===== src/rtl/alu_seq_pkg.sv =====
// Shared opcodes, FSM states and operand routing for the ALU sequencer.
package alu_seq_pkg;

  localparam logic [3:0] OP_MOV  = 4'h0;
  localparam logic [3:0] OP_ADD  = 4'h1;
  localparam logic [3:0] OP_SUB  = 4'h2;
  localparam logic [3:0] OP_NOT  = 4'h3;
  localparam logic [3:0] OP_AND  = 4'h4;
  localparam logic [3:0] OP_OR   = 4'h5;
  localparam logic [3:0] OP_SHL  = 4'h6;
  localparam logic [3:0] OP_SHR  = 4'h7;
  localparam logic [3:0] OP_J    = 4'h8;
  localparam logic [3:0] OP_JAL  = 4'h9;
  localparam logic [3:0] OP_LW   = 4'hA;
  localparam logic [3:0] OP_SW   = 4'hB;
  localparam logic [3:0] OP_BEQ  = 4'hC;
  localparam logic [3:0] OP_BNE  = 4'hD;
  localparam logic [3:0] OP_ADDI = 4'hE;
  localparam logic [3:0] OP_LI   = 4'hF;

  localparam logic [7:0] BUBBLE_INSTR = 8'hA0;

  typedef enum logic [2:0] {
    IDLE,
    FETCH,
    DECODE,
    EXEC,
    MEM,
    WB,
    TRAP
  } state_t;

  typedef struct packed {
    logic [7:0] in0;
    logic [7:0] in1;
  } operands_t;

  // Unary ops see R[rt] on both inputs; immediates come from the rt field.
  function automatic operands_t route_operands(input logic [7:0] instr,
                                               input logic [7:0] rs_val,
                                               input logic [7:0] rt_val);
    operands_t o;
    o.in0 = rs_val;
    o.in1 = rt_val;
    case (instr[7:4])
      OP_MOV, OP_NOT, OP_SHL, OP_SHR: begin
        o.in0 = rt_val;
        o.in1 = rt_val;
      end
      OP_ADDI: o.in1 = {6'b0, instr[1:0]};
      OP_LI: begin
        o.in0 = {6'b0, instr[1:0]};
        o.in1 = 8'h00;
      end
      default: ;
    endcase
    return o;
  endfunction

endpackage


===== src/rtl/alu_seq_regfile.sv =====
// 4x8 register file: two asynchronous read ports, one synchronous write port.
// Reads see the pre-write value in the write cycle; cleared by async reset.
module alu_seq_regfile (
  input  logic       clk,
  input  logic       rst_n,
  input  logic       we,
  input  logic [1:0] waddr,
  input  logic [7:0] wdata,
  input  logic [1:0] raddr_a,
  output logic [7:0] rdata_a,
  input  logic [1:0] raddr_b,
  output logic [7:0] rdata_b
);

  logic [3:0][7:0] regs;

  always_ff @(posedge clk or negedge rst_n) begin
    if (!rst_n) begin
      regs <= '0;
    end else if (we) begin
      regs[waddr] <= wdata;
    end
  end

  assign rdata_a = regs[raddr_a];
  assign rdata_b = regs[raddr_b];

endmodule


===== src/rtl/alu_sequencer.sv =====
// Multi-cycle fetch/decode/exec/mem/writeback sequencer for the 8-bit ALU; ALU op 4 cycles, LW/SW 5 minimum.
// Stalls in FETCH/MEM until ack; OVF_TRAP_EN makes an overflowing ADD park in TRAP.
module alu_sequencer
  import alu_seq_pkg::*;
#(
  parameter logic [7:0] PC_RESET = 8'h00,
  parameter int         CNT_W    = 16
) (
  input  logic             clk,
  input  logic             rst_n,
  input  logic             run,
  output logic             imem_req,
  output logic [7:0]       imem_addr,
  input  logic             imem_ack,
  input  logic [7:0]       imem_rdata,
  output logic             dmem_req,
  output logic             dmem_we,
  output logic [7:0]       dmem_addr,
  output logic [7:0]       dmem_wdata,
  input  logic             dmem_ack,
  input  logic [7:0]       dmem_rdata,
  output logic [7:0]       alu_instr,
  output logic [7:0]       alu_in0,
  output logic [7:0]       alu_in1,
  input  logic [7:0]       alu_out,
  input  logic [7:0]       alu_jump,
  input  logic             alu_ovf,
  output logic [7:0]       pc,
  output logic             halted,
  output logic             ovf_sticky,
  output logic [CNT_W-1:0] retired
);

  localparam logic [CNT_W-1:0] CNT_ONE = {{(CNT_W-1){1'b0}}, 1'b1};

  state_t           state_q, state_d;
  logic [7:0]       pc_q, pc_d;
  logic [7:0]       ir_q, ir_d;
  logic             imem_req_q, imem_req_d;
  logic             dmem_req_q, dmem_req_d;
  logic             dmem_we_q, dmem_we_d;
  logic [7:0]       dmem_addr_q, dmem_addr_d;
  logic [7:0]       dmem_wdata_q, dmem_wdata_d;
  logic [7:0]       alu_instr_q, alu_instr_d;
  logic [7:0]       alu_in0_q, alu_in0_d;
  logic [7:0]       alu_in1_q, alu_in1_d;
  logic [7:0]       res_q, res_d;
  logic             jmp_q, jmp_d;
  logic             ovf_sticky_q, ovf_sticky_d;
  logic [CNT_W-1:0] retired_q, retired_d;

  logic [3:0]       op;
  logic [1:0]       rs_sel, rt_sel;
  logic [7:0]       rd_a, rd_b;
  logic             rf_we;
  logic [1:0]       rf_waddr;
  logic [7:0]       rf_wdata;
  logic [7:0]       pc_inc;
  operands_t        ops;

  assign op     = ir_q[7:4];
  assign pc_inc = pc_q + 8'd1;

  // During FETCH the ports are addressed straight from the returning instruction
  // so operands can be registered on the ack edge; branches read R0 in WB.
  always_comb begin
    rs_sel = ir_q[3:2];
    rt_sel = ir_q[1:0];
    if (state_q == FETCH) begin
      rs_sel = imem_rdata[3:2];
      rt_sel = imem_rdata[1:0];
    end else if (state_q == WB && (op == OP_BEQ || op == OP_BNE)) begin
      rt_sel = 2'd0;
    end
  end

  assign ops = route_operands(imem_rdata, rd_a, rd_b);

  alu_seq_regfile u_rf (
    .clk     (clk),
    .rst_n   (rst_n),
    .we      (rf_we),
    .waddr   (rf_waddr),
    .wdata   (rf_wdata),
    .raddr_a (rs_sel),
    .rdata_a (rd_a),
    .raddr_b (rt_sel),
    .rdata_b (rd_b)
  );

  always_comb begin
    state_d      = state_q;
    pc_d         = pc_q;
    ir_d         = ir_q;
    imem_req_d   = imem_req_q;
    dmem_req_d   = dmem_req_q;
    dmem_we_d    = dmem_we_q;
    dmem_addr_d  = dmem_addr_q;
    dmem_wdata_d = dmem_wdata_q;
    alu_instr_d  = alu_instr_q;
    alu_in0_d    = alu_in0_q;
    alu_in1_d    = alu_in1_q;
    res_d        = res_q;
    jmp_d        = jmp_q;
    ovf_sticky_d = ovf_sticky_q;
    retired_d    = retired_q;
    rf_we        = 1'b0;
    rf_waddr     = ir_q[3:2];
    rf_wdata     = res_q;

    case (state_q)
      IDLE: begin
        if (run) begin
          state_d    = FETCH;
          imem_req_d = 1'b1;
        end
      end
      FETCH: begin
        if (imem_req_q && imem_ack) begin
          state_d    = DECODE;
          imem_req_d = 1'b0;
          ir_d       = imem_rdata;
          alu_in0_d  = ops.in0;
          alu_in1_d  = ops.in1;
        end
      end
      DECODE: begin
        alu_instr_d = ir_q;
        state_d     = EXEC;
      end
      EXEC: begin
        alu_instr_d = BUBBLE_INSTR;
        res_d       = alu_out;
        jmp_d       = (alu_jump != 8'h00);
        if (op == OP_ADD && alu_ovf) begin
          ovf_sticky_d = 1'b1;
        end
        if (op == OP_LW || op == OP_SW) begin
          state_d      = MEM;
          dmem_req_d   = 1'b1;
          dmem_we_d    = (op == OP_SW);
          dmem_addr_d  = rd_b;
          dmem_wdata_d = rd_a;
        end else begin
          state_d = WB;
        end
`ifdef OVF_TRAP_EN
        if (op == OP_ADD && alu_ovf) begin
          state_d = TRAP;
        end
`endif
      end
      MEM: begin
        if (dmem_req_q && dmem_ack) begin
          state_d    = WB;
          dmem_req_d = 1'b0;
          dmem_we_d  = 1'b0;
          res_d      = dmem_rdata;
        end
      end
      WB: begin
        retired_d = retired_q + CNT_ONE;
        pc_d      = pc_inc;
        case (op)
          OP_J: begin
            if (jmp_q) pc_d = rd_a;
          end
          OP_JAL: begin
            if (jmp_q) pc_d = rd_a;
            rf_we    = 1'b1;
            rf_waddr = 2'd3;
            rf_wdata = pc_inc;
          end
          OP_BEQ, OP_BNE: begin
            if (jmp_q) pc_d = rd_b;
          end
          OP_SW: ;
          default: rf_we = 1'b1;
        endcase
        if (run) begin
          state_d    = FETCH;
          imem_req_d = 1'b1;
        end else begin
          state_d = IDLE;
        end
      end
      TRAP: ;
      default: state_d = IDLE;
    endcase
  end

  always_ff @(posedge clk or negedge rst_n) begin
    if (!rst_n) begin
      state_q      <= IDLE;
      pc_q         <= PC_RESET;
      ir_q         <= 8'h00;
      imem_req_q   <= 1'b0;
      dmem_req_q   <= 1'b0;
      dmem_we_q    <= 1'b0;
      dmem_addr_q  <= 8'h00;
      dmem_wdata_q <= 8'h00;
      alu_instr_q  <= BUBBLE_INSTR;
      alu_in0_q    <= 8'h00;
      alu_in1_q    <= 8'h00;
      res_q        <= 8'h00;
      jmp_q        <= 1'b0;
      ovf_sticky_q <= 1'b0;
      retired_q    <= '0;
    end else begin
      state_q      <= state_d;
      pc_q         <= pc_d;
      ir_q         <= ir_d;
      imem_req_q   <= imem_req_d;
      dmem_req_q   <= dmem_req_d;
      dmem_we_q    <= dmem_we_d;
      dmem_addr_q  <= dmem_addr_d;
      dmem_wdata_q <= dmem_wdata_d;
      alu_instr_q  <= alu_instr_d;
      alu_in0_q    <= alu_in0_d;
      alu_in1_q    <= alu_in1_d;
      res_q        <= res_d;
      jmp_q        <= jmp_d;
      ovf_sticky_q <= ovf_sticky_d;
      retired_q    <= retired_d;
    end
  end

  assign imem_req   = imem_req_q;
  assign imem_addr  = pc_q;
  assign dmem_req   = dmem_req_q;
  assign dmem_we    = dmem_we_q;
  assign dmem_addr  = dmem_addr_q;
  assign dmem_wdata = dmem_wdata_q;
  assign alu_instr  = alu_instr_q;
  assign alu_in0    = alu_in0_q;
  assign alu_in1    = alu_in1_q;
  assign pc         = pc_q;
  assign halted     = (state_q == IDLE) || (state_q == TRAP);
  assign ovf_sticky = ovf_sticky_q;
  assign retired    = retired_q;

endmodule

===== config.mk =====
export PLATFORM = ihp-sg13g2
export DESIGN_NAME = alu_sequencer
export DESIGN_NICKNAME = d
export VERILOG_FILES = /design/src/rtl/alu_seq_pkg.sv /design/src/rtl/alu_seq_regfile.sv /design/src/rtl/alu_sequencer.sv
export SDC_FILE = /design/constraint.sdc
export NUM_CORES = 1
export LEC_CHECK = 0
export BUFFER_PORTS_ARGS = -buffer_cell sg13g2_buf_1
export CAP_MARGIN = 20
export CORE_MARGIN = 30
export CORE_UTILIZATION = 56
export DETAILED_ROUTE_END_ITERATION = 10
export MAX_ROUTING_LAYER = Metal4
export PLACE_DENSITY = 0.81
export SLEW_MARGIN = 10
export SYNTH_ARGS = -nofsm -noshare
export SYNTH_HDL_FRONTEND = slang
export SYNTH_HIERARCHICAL = 1
export SYNTH_SLANG_ARGS = --single-unit

===== constraint.sdc =====
create_clock -name clk -period 2.2 [get_ports clk]
set_clock_uncertainty 0.15 [all_clocks]
set_input_delay 0.44 -clock clk [delete_from_list [all_inputs] [get_ports clk]]
set_output_delay 0.44 -clock clk [all_outputs]
set_load 0.05 [all_outputs]

; ---- Word-level counts from Yosys, hierarchy flattened
; Cells that the tools add are included.
[word_totals]
output_inout_bits = 77
input_bits = 38
reg_bits = 120
word_cells = 113
[op_classes]
mux = 38
bitwise = 1
eq_ne = 23
n_addsub = 2
reduce_logical = 26
order_cmp = 4
[ops]
columns = cell, count
row1 = $pmux 8 s2, 5
row2 = $mux 8, 8
row3 = $bmux 8 s2, 2
row4 = $bwmux 32, 1
row5 = $eq 4x4->1 const B, 8
row6 = $pmux 3 s7, 1
row7 = $add 16x1->16 const B, 1
row8 = $demux 8 s2, 1
row9 = $mux 2, 5
row10 = $eq 3x3->1 const B, 3
row11 = $lt 2x3->1 const B, 3
row12 = $mux 1, 9
row13 = $mux 3, 3
row14 = $add 8x1->8 const B, 1
row15 = $eq 4x3->1 const B, 2
row16 = $reduce_and 2->1, 4
row17 = $reduce_bool 8->1, 1
row18 = $reduce_or 4->1, 2
row19 = $eq 3x2->1 const B, 2
row20 = $ne 2x2->1 const B, 3
row21 = $pmux 1 s2, 3
row22 = $reduce_and 3->1, 2
row23 = $reduce_bool 2->1, 3
row24 = $reduce_or 2->1, 3
row25 = 11 further kinds, 18

; ---- Depth between registers and ports, before layout
; Gate-level depths: netlist (run 1).
[logic_depth]
ltp_word = 9
depth_mapped = 12
mapped_depth_nobuf = 9

; ---- By module
; The synthesis (run 1) kept the hierarchy.
[modules_own_cells]
columns = mod, seq_area_each_um2, area_per_inst_um2, n_inst, cells_per_inst
row1 = alu_sequencer, 4311.0, 8246.0, 1, 461
row2 = alu_seq_regfile, 1567.6, 2875.8, 1, 92

; ---- Worst setup path after synthesis (run 1)
; No wires, ideal clock.
[synth_path]
path_type = reg-to-reg
from = register ir_q[6]
to = register pc_q[5] (netlist: imem_addr[5])
path_stages_with_launch = 13
path_buffers = 3
arrival_time_ps = 1572
setup_time_ps = 117
required_ps = 1933
slack_ps = 361
period_less_slack_ps = 1839
cell_sequence = dfrbpq_1 buf_1 buf_1 nand3b_1 a21oi_1 nor2b_1 a21o_1 buf_2 mux4_1 and3_1 nor3_1 nor4_1 a21o_1
[synth_via]
elab_chain_cells = 9
word_cells_on_any_way = 14
cone_classes = eq/ne: 4 / mux: 6 / reduce/logical: 4
[synth_lines]
columns = element, line_no
row1 = "start, declared", alu_sequencer.sv:38  ; logic [7:0] ir_q, ir_d;
row2 = "start signal, assigned", alu_sequencer.sv:212  ; ir_q <= ir_d;
row3 = $eq 4x4->1, alu_sequencer.sv:72  ; end else if (state_q == WB && (op == OP_BEQ || op == OP_BNE)) begin
row4 = $logic_or 1x1->1 (*), alu_sequencer.sv:72
row5 = $logic_and 1x1->1 (*), alu_sequencer.sv:72
row6 = $mux 2 (*), alu_sequencer.sv:72
row7 = $mux 2 (*), alu_sequencer.sv:69  ; if (state_q == FETCH) begin
row8 = named net rt_sel[0], alu_sequencer.sv:53  ; logic [1:0] rs_sel, rt_sel;
row9 = $bmux 8 s2 (*), alu_seq_regfile.sv:26  ; assign rdata_b = regs[raddr_b];
row10 = $mux 8 (implied by the code) (*), alu_seq_regfile.sv:26
row11 = named net rd_b[5], alu_sequencer.sv:54  ; logic [7:0] rd_a, rd_b;
row12 = $mux 8 (*), alu_sequencer.sv:175  ; if (jmp_q) pc_d = rd_b;
row13 = $pmux 8 s2 (*), alu_sequencer.sv:164  ; case (op)
row14 = "end signal, assigned", alu_sequencer.sv:211  ; pc_q <= pc_d;
row15 = "end, declared", alu_sequencer.sv:37  ; logic [7:0] pc_q, pc_d;
; Mark *: on every way through the listed nets, which the timed path passes. The rest lies on a longest branch. The select of a mux whose other input is x is not followed.
; A chain may end at the register's enable or synchronous reset.

; ---- Worst setup path after layout (run 1)
[layout_path]
from = register state_q[2]
to = register u_rf/regs[10] (netlist bit)
[layout_via]
word_cells_on_any_way = 10
cone_classes = order compare: 2 / eq/ne: 1 / mux: 6 / reduce/logical: 1
[layout_lines]
columns = element, line_no
row1 = "start, declared", alu_sequencer.sv:36  ; state_t state_q, state_d;
row2 = "start signal, assigned", alu_sequencer.sv:210  ; state_q <= state_d;
row3 = $eq 3x3->1, alu_sequencer.sv:111  ; case (state_q)
row4 = $mux 1, alu_sequencer.sv:111
row5 = named net rf_we, alu_sequencer.sv:55  ; logic rf_we;
row6 = "end signal, assigned by index", alu_seq_regfile.sv:21  ; regs[waddr] <= wdata;
row7 = "end, declared", alu_seq_regfile.sv:15  ; logic [3:0][7:0] regs;
; The timed path passes the listed nets, and every way through them passes these cells.

==> summary.md, run 1 <==
| Metric | Value |
|---|---|
| Outcome | complete, but fails checks |
| Failing checks | fanout limit |
| Die Footprint | 0.0404 mm2 |
| Commonest non-fill, non-tap cell in the layout | buf_1 |
| CTS max path bufs | 3 |
| CTS tree | built |
| Post-cts gate resize count | 0 |
| Initial DRC count | approximately 330 |
| GRT Total Usage | 0.114 |
| Arr. time, crit path | 2.17 ns |
| GRT overflow | 0 |
| Most frequent cells in the layout | buf_1 (167), dfrbpq_1 (120), mux2_1 (77) |
| Worst setup EP type | flip-flop |
| Setup Fix Bufs, Post-CTS | 0 |
| Largest family of logic cells by synthesized area | multiplexers |
| Sequential fraction of the synthesis area | 0.529 |
| Final nets | around 770 |
| Largest net degree at the start of global routing | 17 |
| Starting Density | 0.565 |
| Multiplexer area fraction after synthesis | 0.180 |
| DRC Markers | 0 |
| Row count | 37 |
| CTS root buffer | buf_8 |
| First-pass GRT wire length | 36900 um |
| Relative slew margins | 0.778 |
| I/O Buffers | ~110 |
| Max-cap viol count | 0 |
| Detail Placement HPWL | between 15000 and 20000 um |
| Min Tclk post-route | between 2 and 2.5 ns |
| Clock latency on the worst-skew pair | 0.36 ns |
| Top FF cell, synth | dfrbpq_1 |
| Fin Setup TNS | 0 ns |
| Sink Count | 120 |
| Height of the chip | 201 um |
| Post-synthesis compound-gate area fraction | 0.0850 |
| Num CTS Buffers | 49 |
| Per-cell routed wire length | 33.3 um |
| Worst-path fanout max | 8 |
| Syn. warnings | 4 |
| Post-placement setup slack | 0.218 ns |
| Post-Syn Area | 0.0111 mm2 |
| Worst-margin pin slew | 0.556 ns |
| Synth unique cells | 33 |
| Largest cells by area after synthesis | dfrbpq_1 (53%), mux2_1 (13%), mux4_1 (5.5%), o21ai_1 (3.2%), xnor2_1 (2.5%) |
| Well Taps | 0 |
| Total wire length | 24400 um |
| DIE WIDTH | ~200 um |
| Max frequency | between 0.4 and 0.5 GHz |
| Initial antenna violation count | 0 |
| Post-synth top area cell | dfrbpq_1 |
| XOR/XNOR share of the synthesized area | 0.0300 |
| ANT cells | 0 |
| Synthesized net count | 591 |
| Yosys reg bits | 120 |
| Worst setup SP type | flip-flop |
| Via/cell ratio | about 6.7 |
| VDD IR-drop max | 18800 uV |
| ANT nets after route | 0 |
| Vias in the first global route | 5052 |
| Via count | 4880 |
| PD cells | 805 mW/mm2 |
| DRT Pass-1 Iters | 4 |
| Share of layout cells above drive strength 1 | 0.0846 |
| Syn avg cell area | 20.1 um2 |
| Worst Setup Slack, final | ~0.12 ns |
| R2R Setup Slk | 0.12 ns |
| RSZ-0062 raised after global routing | no |
| Hold WC Path Type | primary input to flip-flop |
| Max-fanout violation count | 1 |
| Pins over their slew limit | 0 |
| Fin crit share | 0.947 |
| Syn Inst Count | roughly 550 |
| Post-synthesis simple-gate area fraction | 0.120 |
| # setup viols final | 0 |
| CORE AREA | between 0.015 and 0.02 mm2 |
| WS Path Type | flip-flop to flip-flop |
| RD Place Congestion | 0.727 |
| Critical Path RT | about 2.3 ns |
| Num ports | roughly 120 |
| Post-synth top area share | 0.529 |
| Post-CTS Hold Buffers | 0 |
| H-tree depth | 5 |
| Reg clk slew, reported paths | 0.02 ns |
| Endpoints failing hold | 0 |
| Synth-to-Final Area Change | 21.1% |
| Leak | 0.501 uW |
metal layers:
layer | GRT usage | part of all wire | wire (um) | up-vias
Metal3 | 0.122 | 0.43 | 10600 | 176
Metal4 | 0.00167 | 0.041 | 1010 | 0
Metal5 | - | 0 | 0 | -
Metal1 | - | - | - | 2412
Metal2 | 0.215 | 0.53 | 12800 | 2292
sequential cells by signal, summed over array words and instances (netlist names), 8 cells and up:
register,count
dmem_wdata,8
alu_in0,8
alu_instr,8
dmem_addr,8
ir_q,8
res_q,8
retired,16
alu_in1,8
imem_addr,8
u_rf/regs,32
through the flow:
| stage | power (uW) | area [um2] | std cells | hold slack, ns | utilization |
|---|---|---|---|---|---|
| 2_1_floorplan | 6990 | 11100 | 553 | 0.121 | - |
| 3_3_place_gp | 7690 | 11900 | 676 | 0.122 | 0.606 |
| 3_5_place_dp | 7800 | 11900 | 676 | 0.123 | 0.606 |
| 4_1_cts | 10900 | 13500 | 733 | 0.102 | 0.685 |
| 5_1_grt | 11300 | 13500 | 733 | 0.106 | 0.685 |
| 6_report | 10900 | 13500 | 733 | 0.117 | 0.685 |
cell type report:
cell class                      instances  area (um2)
Clock inverter                          8        43.5
Fill cell                             832        6200
Inverter                               28         160
Timing Repair Buffer                  173        1270
Clock buffer                           49        1500
Sequential cell                       120        5880
Multi-Input combinational cell        355        4620
final timing paths:
kind | start | to | cells after the start
setup / recovery | state_q[2] | u_rf/regs[10] | 4
hold / removal | alu_ovf | ovf_sticky | 2
setup reg to reg | state_q[2] | u_rf/regs[10] | 4
hold reg to reg | ovf_sticky | ovf_sticky | 1
max in group asynchronous | rst_n | u_rf/regs[20] | 4
min in group asynchronous | rst_n | u_rf/regs[13] | 1
critical path, stage by stage, from the launching register on:
cell and delay, ns:
dfrbpq_1 0.23, nand3b_1 0.36, a21oi_1 0.39, nand3_1 0.58, mux2_1 0.24
cell families after synthesis:
| logic type | after synthesis |
|---|---|
| flops | 120 |
| buf+inv | 78 |
| xor+xnor | 23 |
| mux | 93 |
| compound gates | 94 |
| simple gates | 145 |
cell usage after synthesis, drive strengths merged (10+ instances only):
library cell / count
a21oi: 27
a22oi: 12
buf: 50
dfrbpq: 120
inv: 28
mux2: 77
mux4: 16
nand2: 30
nand2b: 15
nand3: 17
nor2: 25
nor2b: 10
nor3: 12
o21ai: 39
xnor2: 19
power by group:
part	internal [uW]	total, uW	switching, uW
Combinational	1230	3300	2070
Sequential	4110	4530	417
Clock	2160	3020	861
Total	7500	10900	3350
No activity file was read; power rests on OpenSTA's default activity.
==> run 2: changes to the inputs <==
--- a/config.mk
+++ b/config.mk
@@ -8,12 +8,11 @@
 export BUFFER_PORTS_ARGS = -buffer_cell sg13g2_buf_1
 export CAP_MARGIN = 20
 export CORE_MARGIN = 30
-export CORE_UTILIZATION = 56
+export CORE_UTILIZATION = 57
 export DETAILED_ROUTE_END_ITERATION = 10
 export MAX_ROUTING_LAYER = Metal4
-export PLACE_DENSITY = 0.81
+export PLACE_DENSITY = 0.83
 export SLEW_MARGIN = 10
 export SYNTH_ARGS = -nofsm -noshare
 export SYNTH_HDL_FRONTEND = slang
-export SYNTH_HIERARCHICAL = 1
 export SYNTH_SLANG_ARGS = --single-unit
==> run 2 against run 1 <==
Compared with the run above: the flow still finishes with violations (fanout limit); sequential cell count unchanged; non-clock buffer count down 4; critical path type unchanged; synthesized area up 0.42%; critical path depth up 3; fmax down 1.0%; worst setup slack worse by 0.021 ns.
==> summary.md, run 2 <==
| Metric | Value |
|---|---|
| Outcome | complete, but fails checks |
| Failing checks | fanout limit |
| DRT Pass-1 Iters | 4 (unchanged) |
| Max-fanout violation count | 1 (unchanged) |
| Most frequent CP cell | o21ai_1 |
| Num ports | 115 (unchanged) |
| Reg clk slew, reported paths | 0.02 ns (about the same) |
| Leak | 0.453 uW (-9.5%) |
| Final Cell Area | 0.0135 mm2 (+0.36%) |
| Well Taps | 0 (unchanged) |
| DRC Markers | 0 (unchanged) |
| Min Tclk post-route | 2.10 ns (+0.0212 ns) |
| Pins over their slew limit | 0 (unchanged) |
| Initial DRC count | 314 (-6.0%) |
| Worst Setup EP | imem_addr[5] |
| Most frequent cells in the layout | buf_1 (154), dfrbpq_1 (120), mux2_1 (58) |
| Relative slew margins | 0.820 (+0.0414) |
| Post-cts gate resize count | 0 (unchanged) |
| RD Place Congestion | 0.710 (-2.3%) |
| Sink Count | 120 (unchanged) |
| Post-synth top area share | 0.526 (-0.00222) |
| Final nets | 788 (+3.0%) |
| Worst-margin pin slew | 0.452 ns (-0.104 ns) |
| Largest Register | u_rf.regs |
| Yosys reg bits | 120 (unchanged) |
| Share of layout cells above drive strength 1 | 0.0899 (+0.00536) |
| Syn avg cell area | 19.3 um2 (-3.9%) |
| Top-count cell post-synth | dfrbpq_1 |
| Arr. time, crit path | 2.19 ns (+0.02 ns) |
| Most common library cells after synthesis | dfrbpq_1 (120), mux2_1 (58), nand2_1 (42) |
| Gate power share | 0.319 (+0.015) |
| Slowest-stage cell, CP | nand3b_1 |
| Height of the chip | 200 um (-0.47%) |
| Worst setup EP type | flip-flop |
| Endpoints failing hold | 0 (unchanged) |
| Reg2reg start | ir_q[5] |
| Largest net degree at the start of global routing | 17 (unchanged) |
| Post-Syn Area | 0.0112 mm2 (+0.42%) |
| Commonest non-fill, non-tap cell in the layout | buf_1 |
| Reg2Reg Depth | 7 (+3) |
| Max-cap viol count | 0 (unchanged) |
| CTS max path bufs | 3 (unchanged) |
| Largest stage delay on the critical path | 0.39 ns (-0.19 ns) |
| Int Pwr | 7600 uW (+1.2%) |
| Fin crit share | 0.956 (+0.00962) |
| Reg2Reg Capture Point | imem_addr[5] |
| VDD IR-drop max | 7790 uV (-59%) |
| GRT overflow | 0 (unchanged) |
| GRT Total Usage | 0.116 (+0.00221) |
| Area of the multi-input gates | 0.00463 mm2 (+0.31%) |
| Synth unique cells | 32 (-3.0%) |
| Synthesized net count | 616 (+4.2%) |
| DIE WIDTH | 200 um (-0.47%) |
| CTS root buffer | buf_8 |
| Vias in the first global route | 5164 (+2.2%) |
| Fin Setup TNS | 0 ns (unchanged) |
| Starting Density | 0.588 (+0.0222) |
| Per-cell routed wire length | 32.6 um (-2.3%) |
| RSZ-0062 raised after global routing | no |
| Hold WC Path Type | primary input to flip-flop |
| Largest cells by area after synthesis | dfrbpq_1 (53%), mux2_1 (9.4%), mux4_1 (5.8%), o21ai_1 (2.8%), nand2_1 (2.7%) |
| I/O Buffers | 114 (unchanged) |
| Sw frac | 0.317 (+0.00874) |
| Detail Placement HPWL | 19000 um (+2.0%) |
| CP Launch Point | ir_q[5] |
| Post-CTS Hold Buffers | 0 (unchanged) |
| Net switching power | 3530 uW (+5.4%) |
| Die Footprint | 0.0400 mm2 (-0.94%) |
| R2R Setup Slk | 0.1 ns (-0.02 ns) |
| Critical Path RT | 2.28 ns (about the same) |
| Clock latency on the worst-skew pair | 0.36 ns (about the same) |
| Syn Inst Count | 578 (+4.5%) |
| Setup Fix Bufs, Post-CTS | 0 (unchanged) |
| ANT nets after route | 0 (unchanged) |
| WS Path Type | flip-flop to flip-flop |
| Via count | 5066 (+3.8%) |
| Fill cell count | 797 (-4.2%) |
| CTS tree | built |
| Worst-path fanout max | 8 (unchanged) |
| Via/cell ratio | 6.70 (+0.65%) |
| Num CTS Buffers | 49 (unchanged) |
| Top FF cell, synth | dfrbpq_1 |
| Total wire length | 24600 um (+0.81%) |
| H-tree depth | 5 (unchanged) |
| Flop pwr share | 0.409 (-0.008) |
| Cells along the critical path | nand3b_1 > a21o_1 > a22oi_1 > buf_1 > mux4_1 > o21ai_1 > o21ai_1 |
| Post-synth top area cell | dfrbpq_1 |
| Hold Path Stages | 2 (unchanged) |
| Max reg flops | 32 (unchanged) |
| Register Area | 0.00588 mm2 (unchanged) |
| Placed Area | 0.0120 mm2 (+0.41%) |
| CORE AREA | 0.0190 mm2 (-3.4%) |
| ANT cells | 0 (unchanged) |
| PD cells | 823 mW/mm2 (+2.1%) |
| Clock share of power | 0.272 (-0.007) |
| # setup viols final | 0 (unchanged) |
| Sequential fraction of the synthesis area | 0.526 (-0.00222) |
| First-pass GRT wire length | 38000 um (+3.1%) |
| Initial antenna violation count | 0 (unchanged) |
| Syn. warnings | 1 (-3) |
| Synth-to-Final Area Change | 21.1% (about the same) |
| Row count | 36 (-2.7%) |
| Worst setup SP type | flip-flop |
| Max frequency | 0.475 GHz (-1.0%) |
-- run 2: changes by cell type after synthesis, moves of 6 or more --
cell,change
mux2_1,-19
nand2_1,+12
nor2_1,+11
inv_1,+10
a221oi_1,+7
a22oi_1,+7
nor2b_1,+7
a21oi_1,+6
nor3_1,+6
-- run 2: power groups by stage --
stage | clock (uW) | combinational [uW] | sequential [uW]
final | 3030 | 3540 | 4550
after global routing | 3150 | 3790 | 4630
after CTS | 3040 | 3540 | 4550
after detailed placement | 0 | 3500 | 4560
after global placement | 0 | 3420 | 4520
after floorplan | 0 | 2240 | 4960
-- run 2: layout make-up --
| class | instances | share of cell area |
|---|---|---|
| Sequential cell | 120 | 0.435 |
| Clock inverter | 8 | 0.00322 |
| Multi-Input combinational cell | 374 | 0.343 |
| Timing Repair Buffer | 169 | 0.0935 |
| Clock buffer | 49 | 0.111 |
| Inverter | 36 | 0.0145 |
-- run 2: cell families (layout without fill, tap and decap cells) --
kind of cell	Yosys count	count (layout)	synth area share
simple gates	163	163	0.127
flops	120	120	0.526
compound gates	113	113	0.106
buf+inv	84	262	0.0588
mux	75	75	0.152
xor+xnor	23	23	0.0299
-- run 2: critical path: cells and delay by family, from the launching register on --
| family | cells | cell delay, ns |
|---|---|---|
| compound gates | 4 | 0.70 |
| buf+inv | 1 | 0.23 |
| flops | 1 | 0.25 |
| mux | 1 | 0.26 |
| simple gates | 1 | 0.39 |
-- run 2: per-layer routing --
| layer | GRT usage | routed length [um] |
|---|---|---|
| Metal5 | - | 0 |
| Metal4 | 0.00200 | 1410 |
| Metal3 | 0.126 | 10800 |
| Metal2 | 0.216 | 12500 |
-- run 2: worst min path at each step --
stage / start / to / slack [ns]
finish: alu_ovf / ovf_sticky / 0.11
global placement: ovf_sticky / ovf_sticky / 0.12
floorplan: ir_q[0] / ir_q[0] / 0.12
detailed placement: ovf_sticky / ovf_sticky / 0.12
global route: alu_ovf / ovf_sticky / 0.1
CTS: alu_ovf / ovf_sticky / 0.09
-- run 2: per-stage QoR --
step	instances	util	total power [uW]	worst slack [ns]	hold WS, ns
finish	756	0.711	11100	0.0961	0.110
global route	756	0.711	11600	0.0313	0.0958
CTS	756	0.711	11100	0.164	0.0855
detailed placement	699	0.630	8070	0.220	0.124
global placement	699	0.630	7940	0.282	0.120
floorplan	578	-	7210	0.610	0.123
==> run 3: changes to the inputs <==
==> constraint.sdc (replaced) <==
create_clock -name clk -period 2.41 [get_ports clk]
set_clock_uncertainty 0.15 [all_clocks]
set_input_delay 0.482 -clock clk [delete_from_list [all_inputs] [get_ports clk]]
set_output_delay 0.482 -clock clk [all_outputs]
set_load 0.05 [all_outputs]
==> run 3 against run 2 <==
Compared with the run above: the flow still finishes with violations (fanout limit); clock-buffer cell count is the same; combinational power shrank 7.1%; critical path type unchanged; cell count shrank 0.13%.
==> summary.md, run 3 (same netlist as run 2, synthesis figures left out) <==
| Metric | Value |
|---|---|
| Outcome | complete, but fails checks |
| Failing checks | fanout limit |
| Worst-margin pin slew | 0.500 ns (+0.0476 ns) |
| Fin Setup TNS | 0 ns (unchanged) |
| DRT Pass-1 Iters | 5 (+1) |
| Fin crit share | 0.879 (-0.0771) |
| Height of the chip | 200 um (unchanged) |
| Critical Path RT | 2.50 ns (+0.22 ns) |
| Final Cell Area | 0.0135 mm2 (-0.26%) |
| Row count | 36 (unchanged) |
| Largest net degree at the start of global routing | 17 (unchanged) |
| Reg clk slew, reported paths | 0.02 ns (about the same) |
| Cells along the critical path | nand3b_1 > a221oi_1 > buf_1 > mux4_1 > a22oi_1 > o21ai_1 |
| ANT nets after route | 0 (unchanged) |
| Worst hold slack | 0.128 ns (+0.0179 ns) |
| Clock latency on the worst-skew pair | 0.37 ns (about the same) |
| Setup Fix Bufs, Post-CTS | 0 (unchanged) |
| Gate power share | 0.322 (+0.003) |
| Slowest-stage cell, CP | mux4_1 |
| First-pass GRT wire length | 39400 um (+3.7%) |
| Sink Count | 120 (unchanged) |
| Util after Layout | 0.710 (-0.00181) |
| RD Place Congestion | 0.699 (-1.5%) |
| Per-cell routed wire length | 35.2 um (+7.9%) |
| Arr. time, crit path | 2.20 ns (about the same) |
| Flop pwr share | 0.408 (about the same) |
| Int Pwr | 6930 uW (-8.7%) |
| GRT overflow | 0 (unchanged) |
| Final nets | 787 (-0.13%) |
| PD cells | 759 mW/mm2 (-7.7%) |
| Synth-to-Final Area Change | 20.7% |
| Num CTS Buffers | 49 (unchanged) |
| Design Power | 10200 uW (-7.9%) |
| Largest Register | u_rf.regs |
| Max reg flops | 32 (unchanged) |
| Num ports | 115 (unchanged) |
| Largest stage delay on the critical path | 0.39 ns (about the same) |
| Pins over their slew limit | 0 (unchanged) |
| I/O Buffers | 114 (unchanged) |
| CTS root buffer | buf_8 |
| CORE AREA | 0.0190 mm2 (unchanged) |
| DRC Markers | 0 (unchanged) |
| Clock share of power | 0.271 (about the same) |
| Share of layout cells above drive strength 1 | 0.0742 (-0.0158) |
| Worst-path fanout max | 8 (unchanged) |
| Worst setup SP type | flip-flop |
| ANT cells | 0 (unchanged) |
| Via/cell ratio | 6.99 (+4.3%) |
| Max-fanout violation count | 1 (unchanged) |
| Min Tclk post-route | 2.12 ns (+0.0149 ns) |
| Initial DRC count | 342 (+8.9%) |
| Sw frac | 0.323 (+0.00591) |
| Post-CTS Hold Buffers | 0 (unchanged) |
| Total wire length | 26600 um (+7.8%) |
| Initial antenna violation count | 0 (unchanged) |
| Leak | 0.457 uW (+0.71%) |
| Die Footprint | 0.0400 mm2 (unchanged) |
| Post-cts gate resize count | 0 (unchanged) |
| H-tree depth | 5 (unchanged) |
| DIE WIDTH | 200 um (unchanged) |
| Max frequency | 0.472 GHz (-0.71%) |
| Worst setup EP type | flip-flop |
| VDD IR-drop max | 7620 uV (-2.2%) |
| Worst path bufs/invs | 1 (unchanged) |
| Via count | 5278 (+4.2%) |
| CTS tree | built |
| Endpoints failing hold | 0 (unchanged) |
| Starting Density | 0.588 (unchanged) |
| CTS max path bufs | 3 (unchanged) |
| Well Taps | 0 (unchanged) |
| RSZ-0062 raised after global routing | no |
| Net switching power | 3310 uW (-6.2%) |
| Vias in the first global route | 5303 (+2.7%) |
| R2R Setup Slk | 0.29 ns (+0.20 ns) |
| # setup viols final | 0 (unchanged) |
| Commonest non-fill, non-tap cell in the layout | buf_1 |
| GRT Total Usage | 0.123 (+0.00665) |
| Critical path's top delay family | compound AO/OA/AOI/OAI gates |
| Hold WC Path Type | flip-flop to flip-flop |
| WS Path Type | flip-flop to flip-flop |
| Placed Area | 0.0119 mm2 (-0.29%) |
| Max-cap viol count | 0 (unchanged) |
| Detail Placement HPWL | 19000 um (about the same) |
| Relative slew margins | 0.801 (-0.0190) |
| Most frequent cells in the layout | buf_1 (165), dfrbpq_1 (120), mux2_1 (58) |
-- run 3: path summary, 6_finish.rpt --
kind                           endpoint  startpoint  cells past startpoint
max                          alu_in0[2]     ir_q[5]                      6
min                          ovf_sticky  ovf_sticky                      1
max reg2reg                  alu_in0[2]     ir_q[5]                      6
min reg2reg                  ovf_sticky  ovf_sticky                      1
max in group asynchronous  u_rf.regs[4]       rst_n                      4
min in group asynchronous       ir_q[5]       rst_n                      2
-- run 3: stage by stage --
step / std cells / worst slack [ns]
global placement: 698 / 0.473
floorplan: 578 / 0.817
finish: 755 / 0.291
CTS: 755 / 0.338
detailed placement: 698 / 0.405
global route: 755 / 0.175
-- run 3: cell type report --
cell class,count,area (um2)
Clock buffer,49,1500
Timing Repair Buffer,168,1230
Multi-Input combinational cell,374,4630
Fill cell,770,5520
Sequential cell,120,5880
Inverter,36,196
Clock inverter,8,43.5
-- run 3: power by group through the flow --
stage	Clock, uW	Combinational, uW	Sequential [uW]
2_1_floorplan	0	2050	4530
3_3_place_gp	0	3130	4120
3_5_place_dp	0	3210	4160
4_1_cts	2780	3280	4160
5_1_grt	2880	3510	4230
6_report	2770	3290	4170
-- run 3: layer usage --
layer,global-route usage,up-vias,wire (um)
Metal5,-,-,0
Metal4,0.0127,0,2080
Metal3,0.134,301,11400
Metal2,0.218,2471,13000
Metal1,-,2506,-
